`src/rtl/lsu_ctrl.sv`:
```
// ============================================================================
// lsu_ctrl -- load/store unit controller
//
// Sits between the execute stage and a data memory with a combinational read
// port. Accepts one load or store at a time, drives the memory strobes from
// registers, and returns the extended load result together with the
// destination-register tag as a one-cycle response pulse.
//
// Compile-time option:
//   LSU_MISALIGNED_SPLIT_EN  defined   : misaligned loads become two aligned
//                                        word reads (SPLIT_LO/SPLIT_HI);
//                                        misaligned stores become a series of
//                                        byte stores (STBYTE).
//                            undefined : misaligned requests complete at once
//                                        with resp_misaligned=1.
//
// Handshake: a request transfers on a rising edge where req_valid && req_ready.
// req_ready is high only in IDLE; the request fields need only be stable in
// the transfer cycle, because everything needed later is registered.
//
// Ports:
//   clk, rst                   clock, synchronous active-high reset
//   req_valid/req_ready        request handshake
//   req_load/req_store         operation select (exactly one must be high)
//   req_addr, req_wdata        byte address, right-justified store data
//   req_func3, req_tag         RV32 size/sign code, destination tag
//   memory_read/memory_write   memory strobes (never both high)
//   mem_addr/mem_wdata/mem_func3  memory address, write data, size code
//   mem_rdata                  combinational memory read data
//   resp_valid                 one-cycle completion pulse
//   resp_data/resp_tag         extended load result (0 otherwise), tag
//   resp_misaligned/illegal    fault flags
//   dbg_state                  current FSM state encoding
// ============================================================================
module lsu_ctrl #(
    parameter int TAG_W = 5
) (
    input  logic             clk,
    input  logic             rst,
    input  logic             req_valid,
    output logic             req_ready,
    input  logic             req_load,
    input  logic             req_store,
    input  logic [31:0]      req_addr,
    input  logic [31:0]      req_wdata,
    input  logic [2:0]       req_func3,
    input  logic [TAG_W-1:0] req_tag,
    output logic             memory_read,
    output logic             memory_write,
    output logic [31:0]      mem_addr,
    output logic [31:0]      mem_wdata,
    output logic [2:0]       mem_func3,
    input  logic [31:0]      mem_rdata,
    output logic             resp_valid,
    output logic [31:0]      resp_data,
    output logic [TAG_W-1:0] resp_tag,
    output logic             resp_misaligned,
    output logic             resp_illegal,
    output logic [2:0]       dbg_state
);

    typedef enum logic [2:0] {
        S_IDLE     = 3'd0,
        S_ACCESS   = 3'd1,
        S_SPLIT_LO = 3'd2,
        S_SPLIT_HI = 3'd3,
        S_STBYTE   = 3'd4,
        S_RESP     = 3'd5
    } state_e;

    state_e             state_q, state_d;
    logic [TAG_W-1:0]   tag_q, tag_d;
    logic [2:0]         func3_q, func3_d;
    logic               is_load_q, is_load_d;

    logic               mem_read_q, mem_read_d;
    logic               mem_write_q, mem_write_d;
    logic [31:0]        mem_addr_q, mem_addr_d;
    logic [31:0]        mem_wdata_q, mem_wdata_d;
    logic [2:0]         mem_func3_q, mem_func3_d;

    logic               resp_valid_q, resp_valid_d;
    logic [31:0]        resp_data_q, resp_data_d;
    logic [TAG_W-1:0]   resp_tag_q, resp_tag_d;
    logic               resp_mis_q, resp_mis_d;
    logic               resp_ill_q, resp_ill_d;

`ifdef LSU_MISALIGNED_SPLIT_EN
    logic [31:0]        addr_q, addr_d;
    logic [31:0]        wdata_q, wdata_d;
    logic [31:0]        lo_q, lo_d;       // low word of a split load
    logic [2:0]         cnt_q, cnt_d;     // index of the next byte to store
    logic [2:0]         byte_last;        // number of bytes in a split store
    logic [31:0]        split_word;
`endif

    logic req_illegal;
    logic req_misaligned;

    // Sign/zero extension of right-justified load data by func3.
    function automatic logic [31:0] load_extend(input logic [2:0] f3, input logic [31:0] d);
        case (f3[1:0])
            2'b00:   return f3[2] ? {24'b0, d[7:0]}  : {{24{d[7]}}, d[7:0]};
            2'b01:   return f3[2] ? {16'b0, d[15:0]} : {{16{d[15]}}, d[15:0]};
            default: return d;
        endcase
    endfunction

    always_comb begin
        req_illegal = 1'b0;
        if (req_load == req_store) begin
            req_illegal = 1'b1;
        end else if (req_load) begin
            req_illegal = (req_func3 == 3'b011) || (req_func3 == 3'b110) || (req_func3 == 3'b111);
        end else begin
            req_illegal = (req_func3 >= 3'b011);
        end
    end

    assign req_misaligned = ((req_func3[1:0] == 2'b01) && req_addr[0]) ||
                            ((req_func3[1:0] == 2'b10) && (req_addr[1:0] != 2'b00));

`ifdef LSU_MISALIGNED_SPLIT_EN
    assign byte_last  = (func3_q[1:0] == 2'b01) ? 3'd2 : 3'd4;
    // {hi,lo} shifted right by the byte offset brings the wanted bytes to bit 0.
    assign split_word = 32'({mem_rdata, lo_q} >> {addr_q[1:0], 3'b000});
`endif

    always_comb begin
        state_d      = state_q;
        tag_d        = tag_q;
        func3_d      = func3_q;
        is_load_d    = is_load_q;
        mem_read_d   = 1'b0;
        mem_write_d  = 1'b0;
        mem_addr_d   = 32'b0;
        mem_wdata_d  = 32'b0;
        mem_func3_d  = 3'b0;
        resp_valid_d = 1'b0;
        resp_data_d  = 32'b0;
        resp_tag_d   = '0;
        resp_mis_d   = 1'b0;
        resp_ill_d   = 1'b0;
`ifdef LSU_MISALIGNED_SPLIT_EN
        addr_d       = addr_q;
        wdata_d      = wdata_q;
        lo_d         = lo_q;
        cnt_d        = cnt_q;
`endif

        case (state_q)
            S_IDLE: begin
                if (req_valid) begin
                    tag_d     = req_tag;
                    func3_d   = req_func3;
                    is_load_d = req_load;
                    if (req_illegal) begin
                        state_d      = S_RESP;
                        resp_valid_d = 1'b1;
                        resp_ill_d   = 1'b1;
                        resp_tag_d   = req_tag;
                    end else if (req_misaligned) begin
`ifdef LSU_MISALIGNED_SPLIT_EN
                        addr_d  = req_addr;
                        wdata_d = req_wdata;
                        if (req_load) begin
                            state_d     = S_SPLIT_LO;
                            mem_read_d  = 1'b1;
                            mem_func3_d = 3'b010;
                            mem_addr_d  = {req_addr[31:2], 2'b00};
                        end else begin
                            state_d     = S_STBYTE;
                            mem_write_d = 1'b1;
                            mem_func3_d = 3'b000;
                            mem_addr_d  = req_addr;
                            mem_wdata_d = {24'b0, req_wdata[7:0]};
                            cnt_d       = 3'd1;
                        end
`else
                        state_d      = S_RESP;
                        resp_valid_d = 1'b1;
                        resp_mis_d   = 1'b1;
                        resp_tag_d   = req_tag;
`endif
                    end else begin
                        state_d     = S_ACCESS;
                        mem_read_d  = req_load;
                        mem_write_d = req_store;
                        mem_addr_d  = req_addr;
                        mem_wdata_d = req_wdata;
                        mem_func3_d = req_func3;
                    end
                end
            end

            S_ACCESS: begin
                state_d      = S_RESP;
                resp_valid_d = 1'b1;
                resp_tag_d   = tag_q;
                resp_data_d  = is_load_q ? load_extend(func3_q, mem_rdata) : 32'b0;
            end

`ifdef LSU_MISALIGNED_SPLIT_EN
            S_SPLIT_LO: begin
                state_d     = S_SPLIT_HI;
                lo_d        = mem_rdata;
                mem_read_d  = 1'b1;
                mem_func3_d = 3'b010;
                mem_addr_d  = {addr_q[31:2], 2'b00} + 32'd4;
            end

            S_SPLIT_HI: begin
                state_d      = S_RESP;
                resp_valid_d = 1'b1;
                resp_tag_d   = tag_q;
                resp_data_d  = load_extend(func3_q, split_word);
            end

            S_STBYTE: begin
                if (cnt_q == byte_last) begin
                    state_d      = S_RESP;
                    resp_valid_d = 1'b1;
                    resp_tag_d   = tag_q;
                end else begin
                    mem_write_d = 1'b1;
                    mem_func3_d = 3'b000;
                    mem_addr_d  = addr_q + {29'b0, cnt_q};
                    mem_wdata_d = {24'b0, wdata_q[8*cnt_q[1:0] +: 8]};
                    cnt_d       = cnt_q + 3'd1;
                end
            end
`endif

            S_RESP: begin
                state_d = S_IDLE;
            end

            default: begin
                state_d = S_IDLE;
            end
        endcase
    end

    always_ff @(posedge clk) begin
        if (rst) begin
            state_q      <= S_IDLE;
            tag_q        <= '0;
            func3_q      <= 3'b0;
            is_load_q    <= 1'b0;
            mem_read_q   <= 1'b0;
            mem_write_q  <= 1'b0;
            mem_addr_q   <= 32'b0;
            mem_wdata_q  <= 32'b0;
            mem_func3_q  <= 3'b0;
            resp_valid_q <= 1'b0;
            resp_data_q  <= 32'b0;
            resp_tag_q   <= '0;
            resp_mis_q   <= 1'b0;
            resp_ill_q   <= 1'b0;
`ifdef LSU_MISALIGNED_SPLIT_EN
            addr_q       <= 32'b0;
            wdata_q      <= 32'b0;
            lo_q         <= 32'b0;
            cnt_q        <= 3'b0;
`endif
        end else begin
            state_q      <= state_d;
            tag_q        <= tag_d;
            func3_q      <= func3_d;
            is_load_q    <= is_load_d;
            mem_read_q   <= mem_read_d;
            mem_write_q  <= mem_write_d;
            mem_addr_q   <= mem_addr_d;
            mem_wdata_q  <= mem_wdata_d;
            mem_func3_q  <= mem_func3_d;
            resp_valid_q <= resp_valid_d;
            resp_data_q  <= resp_data_d;
            resp_tag_q   <= resp_tag_d;
            resp_mis_q   <= resp_mis_d;
            resp_ill_q   <= resp_ill_d;
`ifdef LSU_MISALIGNED_SPLIT_EN
            addr_q       <= addr_d;
            wdata_q      <= wdata_d;
            lo_q         <= lo_d;
            cnt_q        <= cnt_d;
`endif
        end
    end

    assign req_ready       = (state_q == S_IDLE);
    assign memory_read     = mem_read_q;
    assign memory_write    = mem_write_q;
    assign mem_addr        = mem_addr_q;
    assign mem_wdata       = mem_wdata_q;
    assign mem_func3       = mem_func3_q;
    assign resp_valid      = resp_valid_q;
    assign resp_data       = resp_data_q;
    assign resp_tag        = resp_tag_q;
    assign resp_misaligned = resp_mis_q;
    assign resp_illegal    = resp_ill_q;
    assign dbg_state       = state_q;

endmodule

```
`config.mk`:
```
export PLATFORM = asap7
export DESIGN_NAME = lsu_ctrl
export DESIGN_NICKNAME = d
export VERILOG_FILES = /design/src/rtl/lsu_ctrl.sv
export SDC_FILE = /design/constraint.sdc
export NUM_CORES = 1
export LEC_CHECK = 0
export CAP_MARGIN = 0
export CELL_PAD_IN_SITES_DETAIL_PLACEMENT = 0
export CELL_PAD_IN_SITES_GLOBAL_PLACEMENT = 1
export CORE_UTILIZATION = 50
export CORNER = TC
export DETAILED_ROUTE_END_ITERATION = 6
export DONT_BUFFER_PORTS = 1
export GPL_TIMING_DRIVEN = 0
export PLACE_DENSITY = 0.91
export SKIP_CTS_REPAIR_TIMING = 1
export SLEW_MARGIN = 20
export SYNTH_ARGS = -nofsm -noshare
export SYNTH_HDL_FRONTEND = slang
export SYNTH_SLANG_ARGS = --single-unit
```
`constraint.sdc`:
```
# times in ps, capacitances in fF
create_clock -name clk -period 310 [get_ports clk]
set_input_delay 15.5 -clock clk [delete_from_list [all_inputs] [get_ports clk]]
set_output_delay 15.5 -clock clk [all_outputs]
set_load 1 [all_outputs]
```
======== After elaboration in Yosys (flattened, before gate mapping) ========
Index checks and enable logic that the tools add are counted.
word-level totals
  bits of input ports ..................... 109
  flip-flop bits (word level) ............. 121
  output and inout bits ................... 113
operators by class
  equality and inequality tests ........... 9
  bitwise logic cells ..................... 4
  $lt $le $gt $ge ......................... 1
  reductions and logical operators ........ 13
  muxes and demuxes ....................... 18
operator list
  kind                                                  number
  two-way mux 32 bit                                    2
  one-hot mux 32 bit (2 select lines)                   1
  two-way mux 5 bit                                     3
  one-hot mux 5 bit (2 select lines)                    1
  two-way mux 3 bit                                     3
  == test 3 bit (second input constant)                 2
  two-way mux 1 bit                                     6
  one-hot mux 3 bit (2 select lines)                    1
  OR reduction 3 bit                                    2
  OR reduction 5 bit                                    1
  == test 2 x 1 -> 1 bit (second input constant)        2
  inverter 1 bit                                        4
  OR reduction 4 bit                                    1
  == test 3 x 1 -> 1 bit (second input constant)        1
  == test 3 x 2 -> 1 bit (second input constant)        1
  >= comparator 3 x 2 -> 1 bit (second input constant)  1
  logical NOT 3 bit                                     1
  logical OR 1 bit                                      3
  == test 2 bit (second input constant)                 1
  logical AND 1 bit                                     2
  logical NOT 2 bit                                     1
  inequality test 2 bit (second input constant)         1
  one-hot mux 1 bit (2 select lines)                    1
  AND reduction 2 bit                                   1
  2 further kinds                                       2

======== Longest topological paths before layout ========
Gate-level depths: netlist of run 1.
  depth after elaboration ................. 8
  gate-level depth with buffers ........... 6
  mapped depth without buffers ............ 4

======== Least setup slack after synthesis of run 1 ========
Ideal clock, no wire load.
  path type ............................... reg-to-reg
  start point ............................. register state_q[2] (netlist: dbg_state[2])
  end point ............................... register resp_data_q[16] (netlist: resp_data[16])
  slack ................................... 85.2 ps
  library setup time ...................... 18.7 ps
  data required time ...................... 291.3 ps
  stages on the path, launching flop included .. 7
  arrival time ............................ 206.1 ps
  path buffers ............................ 2
  cells stage by stage .................... DFFHQNx1 -> INVx2 -> OR3x1 -> BUFx3 -> NOR2x1 -> BUFx2 -> OA21x2
on the way
  longest elaborated chain between the ends .. 3
ends and longest elaborated chain
  item                                 RTL line  RTL
  from (decl)                          71        state_e state_q, state_d;
  from (signal assigned)               267       state_q <= state_d;
  == test 3 x 1 -> 1 bit               151       case (state_q)
  inverter 1 bit (no source line)      n/a
  OR reduction 3 bit (no source line)  n/a
  to (signal assigned)                 277       resp_data_q <= resp_data_d;
  to (decl)                            83        logic [31:0] resp_data_q, resp_data_d;
No other way between the ends.
A chain may end at the register's enable or synchronous reset.

======== Worst setup path after layout of run 1 ========
  start point ............................. register state_q[2] (netlist: dbg_state[2])
  end point ............................... register mem_wdata_q[4] (netlist: mem_wdata[4])
on the way
  longest elaborated chain between the ends .. 3
ends and longest elaborated chain
  item                                 RTL line  RTL
  logical NOT 3 bit                    151
  inverter 1 bit (no source line)      n/a
  OR reduction 5 bit (no source line)  n/a
  to (signal assigned)                 274       mem_wdata_q <= mem_wdata_d;
  to (decl)                            79        logic [31:0] mem_wdata_q, mem_wdata_d;
No other way between the ends.

==> summary.txt, run 1 <==
Routing
  • Via count: 4010
  • WL M4: 205 µm
  • # DRC: 0
  • M3 routed WL: 580 µm
  • Post-DRT Antenna Nets: 0
  • Wirelength, routed: 1.32 mm
  • Routed vias/inst: 6.01
  • 1st-iter DRT viols: 77
  • Highest routed layer: M5
  • DRT M2 WL: 413 µm
  • 1st-pass router iterations: 4
  • WL/cell: 1.97 µm

Yosys
  • Mapped Area: 61.3 µm²
  • Syn avg cell area: 0.138 µm²
  • Post-synthesis cell count: 444
  • Adder-cell area share of the yosys netlist: 0%
  • Simple-gate share of the synthesized area: 20.3%
  • Compound-cell area share of the yosys netlist: 8.68%
  • Synth async-reset ratio: 0%
  • Mapped Nets: 553
  • Post-synthesis sequential area ratio: 57.1%
  • Top cells by area, synth: DFFHQNx1 57%, AND3x2 10%, INVx1 8.3%
  • Largest family of logic cells by synthesized area: simple AND/OR/NAND/NOR gates
  • Largest area contributor in the netlist: DFFHQNx1
  • Cell variety after synth: 22
  • #FFs+latches synth: 120
  • Post-synthesis xor/xnor area fraction: 0%
  • Yosys warnings: 1
  • Synth top area share: 57.1%
  • Predominant post-synthesis flop cell: DFFHQNx1

STA
  • Minimum clock period: 259 ps
  • Final Hold Slack: -66.1 ps
  • Worst clock skew: 4.68 ps
  • Setup TNS: 0 ps
  • RSZ-0062 raised after global routing: false
  • Setup violators final: 0
  • F_max: 3860 MHz
  • Max-slew violations: 0
  • Final Hold Violating Endpoints: 120
  • Worst-Margin Slew: 60.5 ps
  • Final worst-path cycle share: 83.5%
  • Final setup margin: 51.2 ps
  • Slew HR: 81.1%

Critical path
  • WS Path Type: reg -> reg
  • CP max FO: 10
  • Max incr delay on CP: 68 ps
  • Required @ worst endpoint: 378 ps
  • CP dominant cell by count: BUFx2
  • Worst Setup Start Kind: flop
  • Worst path cell trace: NAND3x1, NOR2x1, BUFx2, BUFx2, AND3x2, BUFx2
  • Slowest-stage cell, CP: DFFHQNx1
  • CP arrival: 327 ps
  • Crit. End Element: flop

Floorplanning
  • Num rows: 40
  • Die area: 171 µm²
  • Initial core utilization: 51.5%
  • Die Wd: 13.1 µm
  • Core area: 119 µm²
  • Die height: 13.1 µm
  • I/O pin total: 222

Finish
  • Filler Cell Count: 529
  • Area taken by multi-input logic gates: 17.8 µm²
  • Fin util: 64.4%
  • Syn-to-layout area delta: 25.0%
  • # diodes: 0
  • Nets: 684
  • Register area: 35.0 µm²
  • Design area: 76.6 µm²
  • Share of cells above drive strength 1: 50.8%

Flow run
  • Max_cap viols: 0

Clocking
  • Longest Clk Path Bufs: 2
  • Clock Sinks: 120
  • Clock slew at reported path FFs: 13 ps
  • CTS tree: built
  • Clock root buffer: BUFx4
  • Cts bufs inserted: 17
  • Clock Latency Late Sink: 82 ps
  • H-tree levels: 4

GRT
  • Global-route wire length before repair: 1.72 mm
  • Global route overflow: 0
  • Largest net degree at the start of global routing: 17
  • Global-route usage over all layers: 8.29%
  • Vias in the first global route: 3593

Place
  • Dpl ws: 63.1 ps
  • Port Buffers: 0
  • Placer Congestion: 0.565
  • Placement Cell Area: 63.6 µm²
  • HPWL Detailed: 945 µm

Pwr
  • PD cells: 13600 nW/µm²
  • VDD IR-drop max: 9.32 mV
  • Leak: 75.5 nW

Outcome
  • Outcome: complete, but fails checks
  • Violated checks: negative hold slack

Min path
  • Hold Path Class: in -> reg
==> layer usage <==
layer | vias up | global-route usage (%)
M1 | 1601 | -
M2 | 1926 | 14.7
M3 | 353 | 14.2
M4 | 130 | 7.24
M5 | 0 | 5.51
M6 | 0 | 0
M7 | - | 0
==> where the power goes <==
part	internal [W]	leakage (nW)	switching [W]
Sequential	0.000477	26.4	0.00000632
Clock	0.000288	6.79	0.000181
Combinational	0.0000458	42.3	0.0000428
Total	0.000811	75.5	0.000230
==> cell usage after synthesis, types with 3 or more instances <==
master	number
BUFx12f	7
AND3x2	62
AO21x1	9
NOR2x1	3
AND3x1	11
INVx1	117
AND2x2	34
OA21x2	17
DFFHQNx1	120
BUFx2	17
NAND2x1	17
OAI22x1	5
OA211x2	12
==> final cells by class <==
cell class	count	share of cell area (%)
multi-input cells	178	23.2
well taps	80	3.04
plain buffers	26	4.24
inverters	119	6.83
tie cells	1	0.0571
clock inverters	6	0.571
flip-flops and latches	120	45.7
repair buffers	112	10.7
clock buffers	25	5.73
==> final timing paths <==
check / slack, ps / endpoint / from / depth (start not counted)
setup / recovery: 51 / mem_wdata[4] / dbg_state[2] / 6
hold reg to reg: 52 / resp_tag[4] / tag_q[4] / 1
hold / removal: -66 / mem_addr[13] / req_addr[13] / 1
setup reg to reg: 51 / mem_wdata[4] / dbg_state[2] / 6
==> logic make-up after synthesis <==
logic type      after synthesis
compound gates               47
buf+inv                     145
flops                       120
simple gates                131
other cells                   1
==> through the flow <==
step | power, W | cells | hold slack (ps)
4_1_cts | 0.00103 | 555 | -70.0
6_report | 0.00104 | 667 | -66.1
3_3_place_gp | 0.000568 | 524 | 17.5
2_1_floorplan | 0.000561 | 444 | 17.4
5_1_grt | 0.00107 | 667 | -70.7
3_5_place_dp | 0.000569 | 524 | 17.7
==> layout by cell type (no fill, tap or decap), types with 2 or more instances in the layout <==
| master | instances |
|---|---|
| OAI22x1 | 5 |
| DFFHQNx1 | 120 |
| AND2x2 | 34 |
| NOR2x1 | 3 |
| BUFx4f | 4 |
| INVx1 | 117 |
| AO21x1 | 9 |
| INVx3 | 6 |
| BUFx3 | 2 |
| AND3x2 | 62 |
| OA21x2 | 17 |
| BUFx2 | 131 |
| OA31x2 | 2 |
| OR3x1 | 2 |
| INVx2 | 2 |
| BUFx12f | 7 |
| NAND2x1 | 17 |
| BUFx10 | 18 |
| AND3x1 | 11 |
| OA211x2 | 12 |
==> registers in the layout, indices dropped and copies added, names as in the netlist <==
signal	cells
dbg_state	2
resp_illegal	1
mem_func3	3
memory_write	1
func3_q	3
tag_q	5
memory_read	1
resp_data	32
resp_valid	1
resp_misaligned	1
is_load_q	1
mem_addr	32
resp_tag	5
mem_wdata	32
==> critical path: cells and delay by family, from the launching register on <==
| kind | cells | cell delay [ps] |
|---|---|---|
| simple gates | 3 | 73 |
| flops | 1 | 68 |
| buf+inv | 3 | 101 |
No activity file was read; power rests on OpenSTA's default activity.
==> inputs of run 2 (changes only) <==
--- a/config.mk
+++ b/config.mk
@@ -8,12 +8,12 @@
 export CAP_MARGIN = 0
 export CELL_PAD_IN_SITES_DETAIL_PLACEMENT = 0
 export CELL_PAD_IN_SITES_GLOBAL_PLACEMENT = 1
-export CORE_UTILIZATION = 50
+export CORE_UTILIZATION = 42
 export CORNER = TC
 export DETAILED_ROUTE_END_ITERATION = 6
 export DONT_BUFFER_PORTS = 1
 export GPL_TIMING_DRIVEN = 0
-export PLACE_DENSITY = 0.91
+export PLACE_DENSITY = 0.82
 export SKIP_CTS_REPAIR_TIMING = 1
 export SLEW_MARGIN = 20
 export SYNTH_ARGS = -nofsm -noshare
==> constraint.sdc (replaced) <==
# times in ps, capacitances in fF
create_clock -name clk -period 230 [get_ports clk]
set_input_delay 11.5 -clock clk [delete_from_list [all_inputs] [get_ports clk]]
set_output_delay 11.5 -clock clk [all_outputs]
set_load 1 [all_outputs]
==> run 2 against run 1 <==
Effect of this change:
- the run still ends with negative hold slack unresolved
- clock power increased by 63%
- sequential power increased by 35%
- via count increased by 1.6%
- count of clock-buffer cells in the layout increased by 3
- clock skew decreased by 0.16 ps
- critical path depth unchanged
- register-to-register slack got worse by 45 ps
- cell count increased by 2.1%
- setup slack got worse by 45 ps
- first-iteration DRC count decreased by 5.2%
- combinational power increased by 61%
==> summary.txt, run 2 (same netlist as run 1, synthesis figures left out) <==
Place
  • Port Buffers: 0 (unchanged)
  • Placer Congestion: 0.588 (was 0.565)
  • Dpl ws: -17.0 ps (was 63.1 ps)
  • HPWL Detailed: 988 µm (was 945 µm)
  • Placement Cell Area: 63.9 µm² (was 63.6 µm²)

Clocking
  • Clock slew at reported path FFs: 15 ps (was 13 ps)
  • Cts bufs inserted: 17 (unchanged)
  • Clock root buffer: BUFx4 (unchanged)
  • H-tree levels: 4 (unchanged)
  • Clock Sinks: 120 (unchanged)
  • CTS tree: built (unchanged)
  • Longest Clk Path Bufs: 2 (unchanged)
  • Clock Latency Late Sink: 81 ps (was 82 ps)

Critical path
  • CP dominant cell by count: BUFx6f (was BUFx2)
  • R2R setup slack: 6 ps (was 51 ps)
  • CP max FO: 8 (was 10)
  • Slowest-stage cell, CP: DFFHQNx1 (unchanged)
  • Crit. End Element: flop (unchanged)
  • Critical Path End: resp_data[29] (was mem_wdata[4])
  • Worst Setup Start Kind: flop (unchanged)
  • WS Path Type: reg -> reg (unchanged)
  • Path depth of the worst reg2reg path: 6 (unchanged)
  • R2r endpoint: resp_data[29] (was mem_wdata[4])
  • Worst path cell trace: INVx2, OR3x1, BUFx6f, NOR2x2, BUFx6f, OA21x2 (was NAND3x1, NOR2x1, BUFx2, BUFx2, AND3x2, BUFx2)
  • Required @ worst endpoint: 297 ps (was 378 ps)
  • CP Launch Point: dbg_state[2] (unchanged)
  • Reg2reg start: dbg_state[2] (unchanged)
  • Max incr delay on CP: 67 ps (was 68 ps)
  • CP arrival: 291 ps (was 327 ps)

Finish
  • # diodes: 0 (unchanged)
  • Syn-to-layout area delta: 29.2% (was 25.0%)
  • Design area: 79.2 µm² (was 76.6 µm²)
  • Most common cell after layout, fill and taps aside: BUFx2 (unchanged)
  • Share of cells above drive strength 1: 51.4% (was 50.8%)
  • Nets: 691 (was 684)
  • Commonest cells after routing, fill and taps aside: 122 x BUFx2, 120 x DFFHQNx1, 117 x INVx1 (was 131 x BUFx2, 120 x DFFHQNx1, 117 x INVx1)

Pwr
  • PD cells: 19700 nW/µm² (was 13600 nW/µm²)
  • VDD IR-drop max: 6.06 mV (was 9.32 mV)
  • Sw Pwr: 0.000319 W (was 0.000230 W)
  • Leak: 77.3 nW (was 75.5 nW)
  • Logic pwr share: 9.2% (was 8.5%)
  • Clock power share: 49.1% (was 45.1%)
  • Seq pwr share: 41.7% (was 46.4%)
  • Int Pwr: 0.00124 W (was 0.000811 W)
  • Sw Share: 20.4% (was 22.1%)

STA
  • F_max: 4470 MHz (was 3860 MHz)
  • Max-slew violations: 0 (unchanged)
  • Final Hold Slack: -54.9 ps (was -66.1 ps)
  • Worst clock skew: 4.52 ps (was 4.68 ps)
  • Final worst-path cycle share: 97.3% (was 83.5%)
  • Worst-Margin Slew: 59.8 ps (was 60.5 ps)
  • Setup TNS: 0 ps (unchanged)
  • Slew HR: 81.3% (was 81.1%)
  • Minimum clock period: 224 ps (was 259 ps)
  • Setup violators final: 0 (unchanged)
  • RSZ-0062 raised after global routing: true (was false)
  • Final Hold Violating Endpoints: 111 (was 120)
  • Final setup margin: 6.24 ps (was 51.2 ps)

Routing
  • Post-DRT Antenna Nets: 0 (unchanged)
  • Wirelength, routed: 1.34 mm (was 1.32 mm)
  • # DRC: 0 (unchanged)
  • 1st-pass router iterations: 2 (was 4)
  • DRT M2 WL: 446 µm (was 413 µm)
  • Routed vias/inst: 5.98 (was 6.01)
  • 1st-iter DRT viols: 73 (was 77)
  • Via count: 4074 (was 4010)
  • M3 routed WL: 564 µm (was 580 µm)
  • WL/cell: 1.96 µm (was 1.97 µm)
  • WL M4: 219 µm (was 205 µm)

GRT
  • Global-route usage over all layers: 7.49% (was 8.29%)
  • Vias in the first global route: 3569 (was 3593)
  • Largest net degree at the start of global routing: 17 (unchanged)
  • Global-route wire length before repair: 1.81 mm (was 1.72 mm)
  • Global route overflow: 0 (unchanged)

Floorplanning
  • Core area: 143 µm² (was 119 µm²)
  • Die area: 198 µm² (was 171 µm²)
  • Die Wd: 14.1 µm (was 13.1 µm)
  • Initial core utilization: 42.8% (was 51.5%)
  • I/O pin total: 222 (unchanged)
  • Num rows: 44 (was 40)
  • Die height: 14.1 µm (was 13.1 µm)

Flow run
  • Max_cap viols: 0 (unchanged)

Min path
  • Hold Path Class: in -> reg (unchanged)

Outcome
  • Violated checks: negative hold slack (unchanged)
  • Outcome: complete, but fails checks (unchanged)
[run 2: metal layers]
metal  vias up  global-route usage, %  part of all wire [%]
M7           -                      0                     0
M5           0                   4.94                   7.9
M3         358                   12.0                    42
M4         120                   7.18                    16
M1        1614                      -                     -
M2        1982                   13.7                    33
M6           0                      0                     0
[run 2: worst min path at each step]
stage	startpoint	endpoint	slack, ps	depth (start not counted)
2_1_floorplan	req_wdata[10]	mem_wdata[10]	13	1
3_3_place_gp	req_wdata[14]	mem_wdata[14]	14	1
3_5_place_dp	req_wdata[15]	mem_wdata[15]	14	1
4_1_cts	req_wdata[9]	mem_wdata[9]	-75	1
5_1_grt	req_wdata[15]	mem_wdata[15]	-60	2
6_report	req_wdata[26]	mem_wdata[26]	-55	2
[run 2: layout make-up]
cell class | instances | area [µm²]
clock buffers | 28 | 5.79
tie cells | 1 | 0.0437
fillers | 692 | 63.9
plain buffers | 25 | 3.57
repair buffers | 120 | 9.00
well taps | 88 | 2.57
flip-flops and latches | 120 | 35.0
inverters | 119 | 5.23
clock inverters | 2 | 0.146
multi-input cells | 178 | 17.8
[run 2: worst max-delay path, delay by kind of cell, from the launching register on]
| family | cells | cell delay (ps) |
|---|---|---|
| flops | 1 | 67 |
| simple gates | 2 | 56 |
| compound gates | 1 | 22 |
| buf+inv | 3 | 63 |
[run 2: power groups by stage]
stage	Combinational [W]	Sequential, W	Clock (W)
2_1_floorplan	0.0000886	0.000668	0
3_3_place_gp	0.0000973	0.000669	0
3_5_place_dp	0.0000989	0.000669	0
4_1_cts	0.0000991	0.000651	0.000772
5_1_grt	0.000151	0.000651	0.000791
6_report	0.000143	0.000651	0.000767
[run 2: through the flow]
| step | power (W) | hold slack, ps | utilization, % | cells |
|---|---|---|---|---|
| after floorplan | 0.000757 | 13.4 | - | 444 |
| after global placement | 0.000766 | 13.6 | 44.6 | 532 |
| after detailed placement | 0.000768 | 13.7 | 44.6 | 532 |
| after CTS | 0.00152 | -74.6 | 48.8 | 562 |
| after global routing | 0.00159 | -59.9 | 55.3 | 681 |
| final | 0.00156 | -54.9 | 55.3 | 681 |
==> inputs of run 3 (changes only) <==
--- a/config.mk
+++ b/config.mk
@@ -5,15 +5,15 @@
 export SDC_FILE = /design/constraint.sdc
 export NUM_CORES = 1
 export LEC_CHECK = 0
-export CAP_MARGIN = 0
+export CAP_MARGIN = 20
 export CELL_PAD_IN_SITES_DETAIL_PLACEMENT = 0
 export CELL_PAD_IN_SITES_GLOBAL_PLACEMENT = 1
-export CORE_UTILIZATION = 42
+export CORE_UTILIZATION = 50
 export CORNER = TC
 export DETAILED_ROUTE_END_ITERATION = 6
 export DONT_BUFFER_PORTS = 1
 export GPL_TIMING_DRIVEN = 0
-export PLACE_DENSITY = 0.82
+export PLACE_DENSITY = 0.91
 export SKIP_CTS_REPAIR_TIMING = 1
 export SLEW_MARGIN = 20
 export SYNTH_ARGS = -nofsm -noshare
==> constraint.sdc (replaced) <==
# times in ps, capacitances in fF
create_clock -name clk -period 260 [get_ports clk]
set_input_delay 13 -clock clk [delete_from_list [all_inputs] [get_ports clk]]
set_output_delay 13 -clock clk [all_outputs]
set_load 1 [all_outputs]
==> run 3 against run 2 <==
Effect of this change:
- the run still ends with negative hold slack unresolved
- cell area fell by 3.0%
- die area down 14%
- sequential power down 12%
- total power fell by 20%
- worst hold slack gained 2.0 ps
- first-iteration DRC count shrank 40%
- clock power decreased by 27%
- cell count down 1.8%
- via count down 3.4%
- critical path type unchanged
- largest power group is now sequential cells
- highest routed layer unchanged
==> summary.txt, run 3 (same netlist as run 1, synthesis figures left out) <==
Outcome
  • Outcome: complete, but fails checks (unchanged)
  • Violated checks: negative hold slack (unchanged)

STA
  • Final Hold Slack: -52.9 ps (was -54.9 ps)
  • F_max: 4070 MHz (was 4470 MHz)
  • Setup TNS: 0 ps (unchanged)
  • Worst-Margin Slew: 61.3 ps (was 59.8 ps)
  • Slew HR: 80.9% (was 81.3%)
  • RSZ-0062 raised after global routing: false (was true)
  • Minimum clock period: 246 ps (was 224 ps)
  • Final worst-path cycle share: 94.5% (was 97.3%)
  • Final Hold Violating Endpoints: 120 (was 111)
  • Max-slew violations: 0 (unchanged)
  • Setup violators final: 0 (unchanged)
  • Final setup margin: 14.3 ps (was 6.24 ps)
  • Worst clock skew: 4.60 ps (was 4.52 ps)

Finish
  • Share of cells above drive strength 1: 50.9% (was 51.4%)
  • Nets: 686 (was 691)
  • # diodes: 0 (unchanged)
  • Syn-to-layout area delta: 25.2% (was 29.2%)
  • Most common cell after layout, fill and taps aside: BUFx2 (unchanged)
  • Commonest cells after routing, fill and taps aside: 133 x BUFx2, 120 x DFFHQNx1, 117 x INVx1 (was 122 x BUFx2, 120 x DFFHQNx1, 117 x INVx1)

Routing
  • # DRC: 0 (unchanged)
  • DRT M2 WL: 408 µm (was 446 µm)
  • WL/cell: 1.93 µm (was 1.96 µm)
  • 1st-iter DRT viols: 44 (was 73)
  • 1st-pass router iterations: 3 (was 2)
  • Via count: 3936 (was 4074)
  • Post-DRT Antenna Nets: 0 (unchanged)
  • WL M4: 194 µm (was 219 µm)
  • M3 routed WL: 569 µm (was 564 µm)
  • Wirelength, routed: 1.29 mm (was 1.34 mm)
  • Routed vias/inst: 5.88 (was 5.98)

Pwr
  • PD cells: 16300 nW/µm² (was 19700 nW/µm²)
  • Leak: 73.9 nW (was 77.3 nW)
  • Post-route total power: 0.00125 W (was 0.00156 W)
  • VDD IR-drop max: 12.1 mV (was 6.06 mV)

Clocking
  • Clock Latency Late Sink: 81 ps (about the same)
  • Clock root buffer: BUFx4 (unchanged)
  • Longest Clk Path Bufs: 2 (unchanged)
  • Clock slew at reported path FFs: 14 ps (was 15 ps)
  • H-tree levels: 4 (unchanged)
  • Clock Sinks: 120 (unchanged)
  • CTS tree: built (unchanged)
  • Cts bufs inserted: 17 (unchanged)

GRT
  • Global-route usage over all layers: 8.29% (was 7.49%)
  • Largest net degree at the start of global routing: 17 (unchanged)
  • Global-route wire length before repair: 1.72 mm (was 1.81 mm)
  • Vias in the first global route: 3593 (was 3569)
  • Global route overflow: 0 (unchanged)

Place
  • Port Buffers: 0 (unchanged)
  • Placer Congestion: 0.565 (was 0.588)
  • HPWL Detailed: 945 µm (was 988 µm)
  • Dpl ws: 13.1 ps (was -17.0 ps)

Critical path
  • R2R setup slack: 14 ps (was 6 ps)
  • WS Path Type: reg -> reg (unchanged)
  • CP max FO: 10 (was 8)
  • Reg2reg start: dbg_state[2] (unchanged)
  • Required @ worst endpoint: 327 ps (was 297 ps)
  • R2r endpoint: resp_data[19] (was resp_data[29])
  • CP arrival: 313 ps (was 291 ps)
  • Crit. End Element: flop (unchanged)
  • Worst Setup Start Kind: flop (unchanged)
  • Path depth of the worst reg2reg path: 6 (unchanged)

Floorplanning
  • Initial core utilization: 51.5% (was 42.8%)
  • Die area: 171 µm² (was 198 µm²)
  • I/O pin total: 222 (unchanged)
  • Die height: 13.1 µm (was 14.1 µm)
  • Die Wd: 13.1 µm (was 14.1 µm)
  • Num rows: 40 (was 44)
  • Core area: 119 µm² (was 143 µm²)

Min path
  • Hold Path Sink: mem_wdata[8] (was mem_wdata[26])
  • Hold path startpoint: req_wdata[8] (was req_wdata[26])
  • Hold Path Class: in -> reg (unchanged)
  • Hold Crit Depth: 2 (unchanged)

Flow run
  • Max_cap viols: 0 (unchanged)
run 3: cell types whose count changed in the layout (fill, tap and decap cells not counted), sizes merged:
cell and change:
INV +4, BUF -8
run 3: stage by stage:
step	cells	instance area (µm²)	util (%)
6_report	669	76.8	64.5
4_1_cts	555	68.5	57.5
2_1_floorplan	444	61.3	-
3_5_place_dp	524	63.6	53.5
5_1_grt	669	76.8	64.5
3_3_place_gp	524	63.6	53.5
run 3: area by class of cell:
class                           count  area [µm²]
Inverter                          119        5.23
Tap cell                           80        2.33
Fill cell                         537        42.2
Clock inverter                      6       0.437
Multi-Input combinational cell    178        17.8
Tie cell                            1      0.0437
Buffer                             26        3.25
Sequential cell                   120        35.0
Timing Repair Buffer              114        8.31
Clock buffer                       25        4.39
run 3: metal layers:
metal / track usage (%) / vias to the layer above / part of all wire (%)
M1: - / 1605 / -
M2: 14.7 / 1873 / 32
M3: 14.2 / 330 / 44
M4: 7.24 / 128 / 15
M5: 5.51 / 0 / 9.3
M6: 0 / 0 / 0
M7: 0 / - / 0
run 3: power by group:
part	internal (W)	total, W	switching (W)
combinational	0.0000603	0.000116	0.0000552
sequential	0.000569	0.000576	0.00000757
clock	0.000344	0.000559	0.000215
total	0.000973	0.00125	0.000278
run 3: worst max path at each step:
stage                 start       endpoint  slack (ps)  depth (start not counted)
2_1_floorplan  dbg_state[2]  resp_data[16]          35                          6
4_1_cts        dbg_state[2]  resp_data[21]          14                          6
6_report       dbg_state[2]  resp_data[19]          14                          6
3_5_place_dp   dbg_state[2]  resp_data[16]          13                          6
3_3_place_gp   dbg_state[2]  resp_data[25]          16                          6
5_1_grt        dbg_state[2]  resp_data[16]           4                          6
run 3: worst max-delay path, cell delays in order (launching register included):
cell and delay [ps]:
DFFHQNx1 67, INVx2 16, OR3x1 29, BUFx3 27
NOR2x1 25, BUFx2 38, OA21x2 26
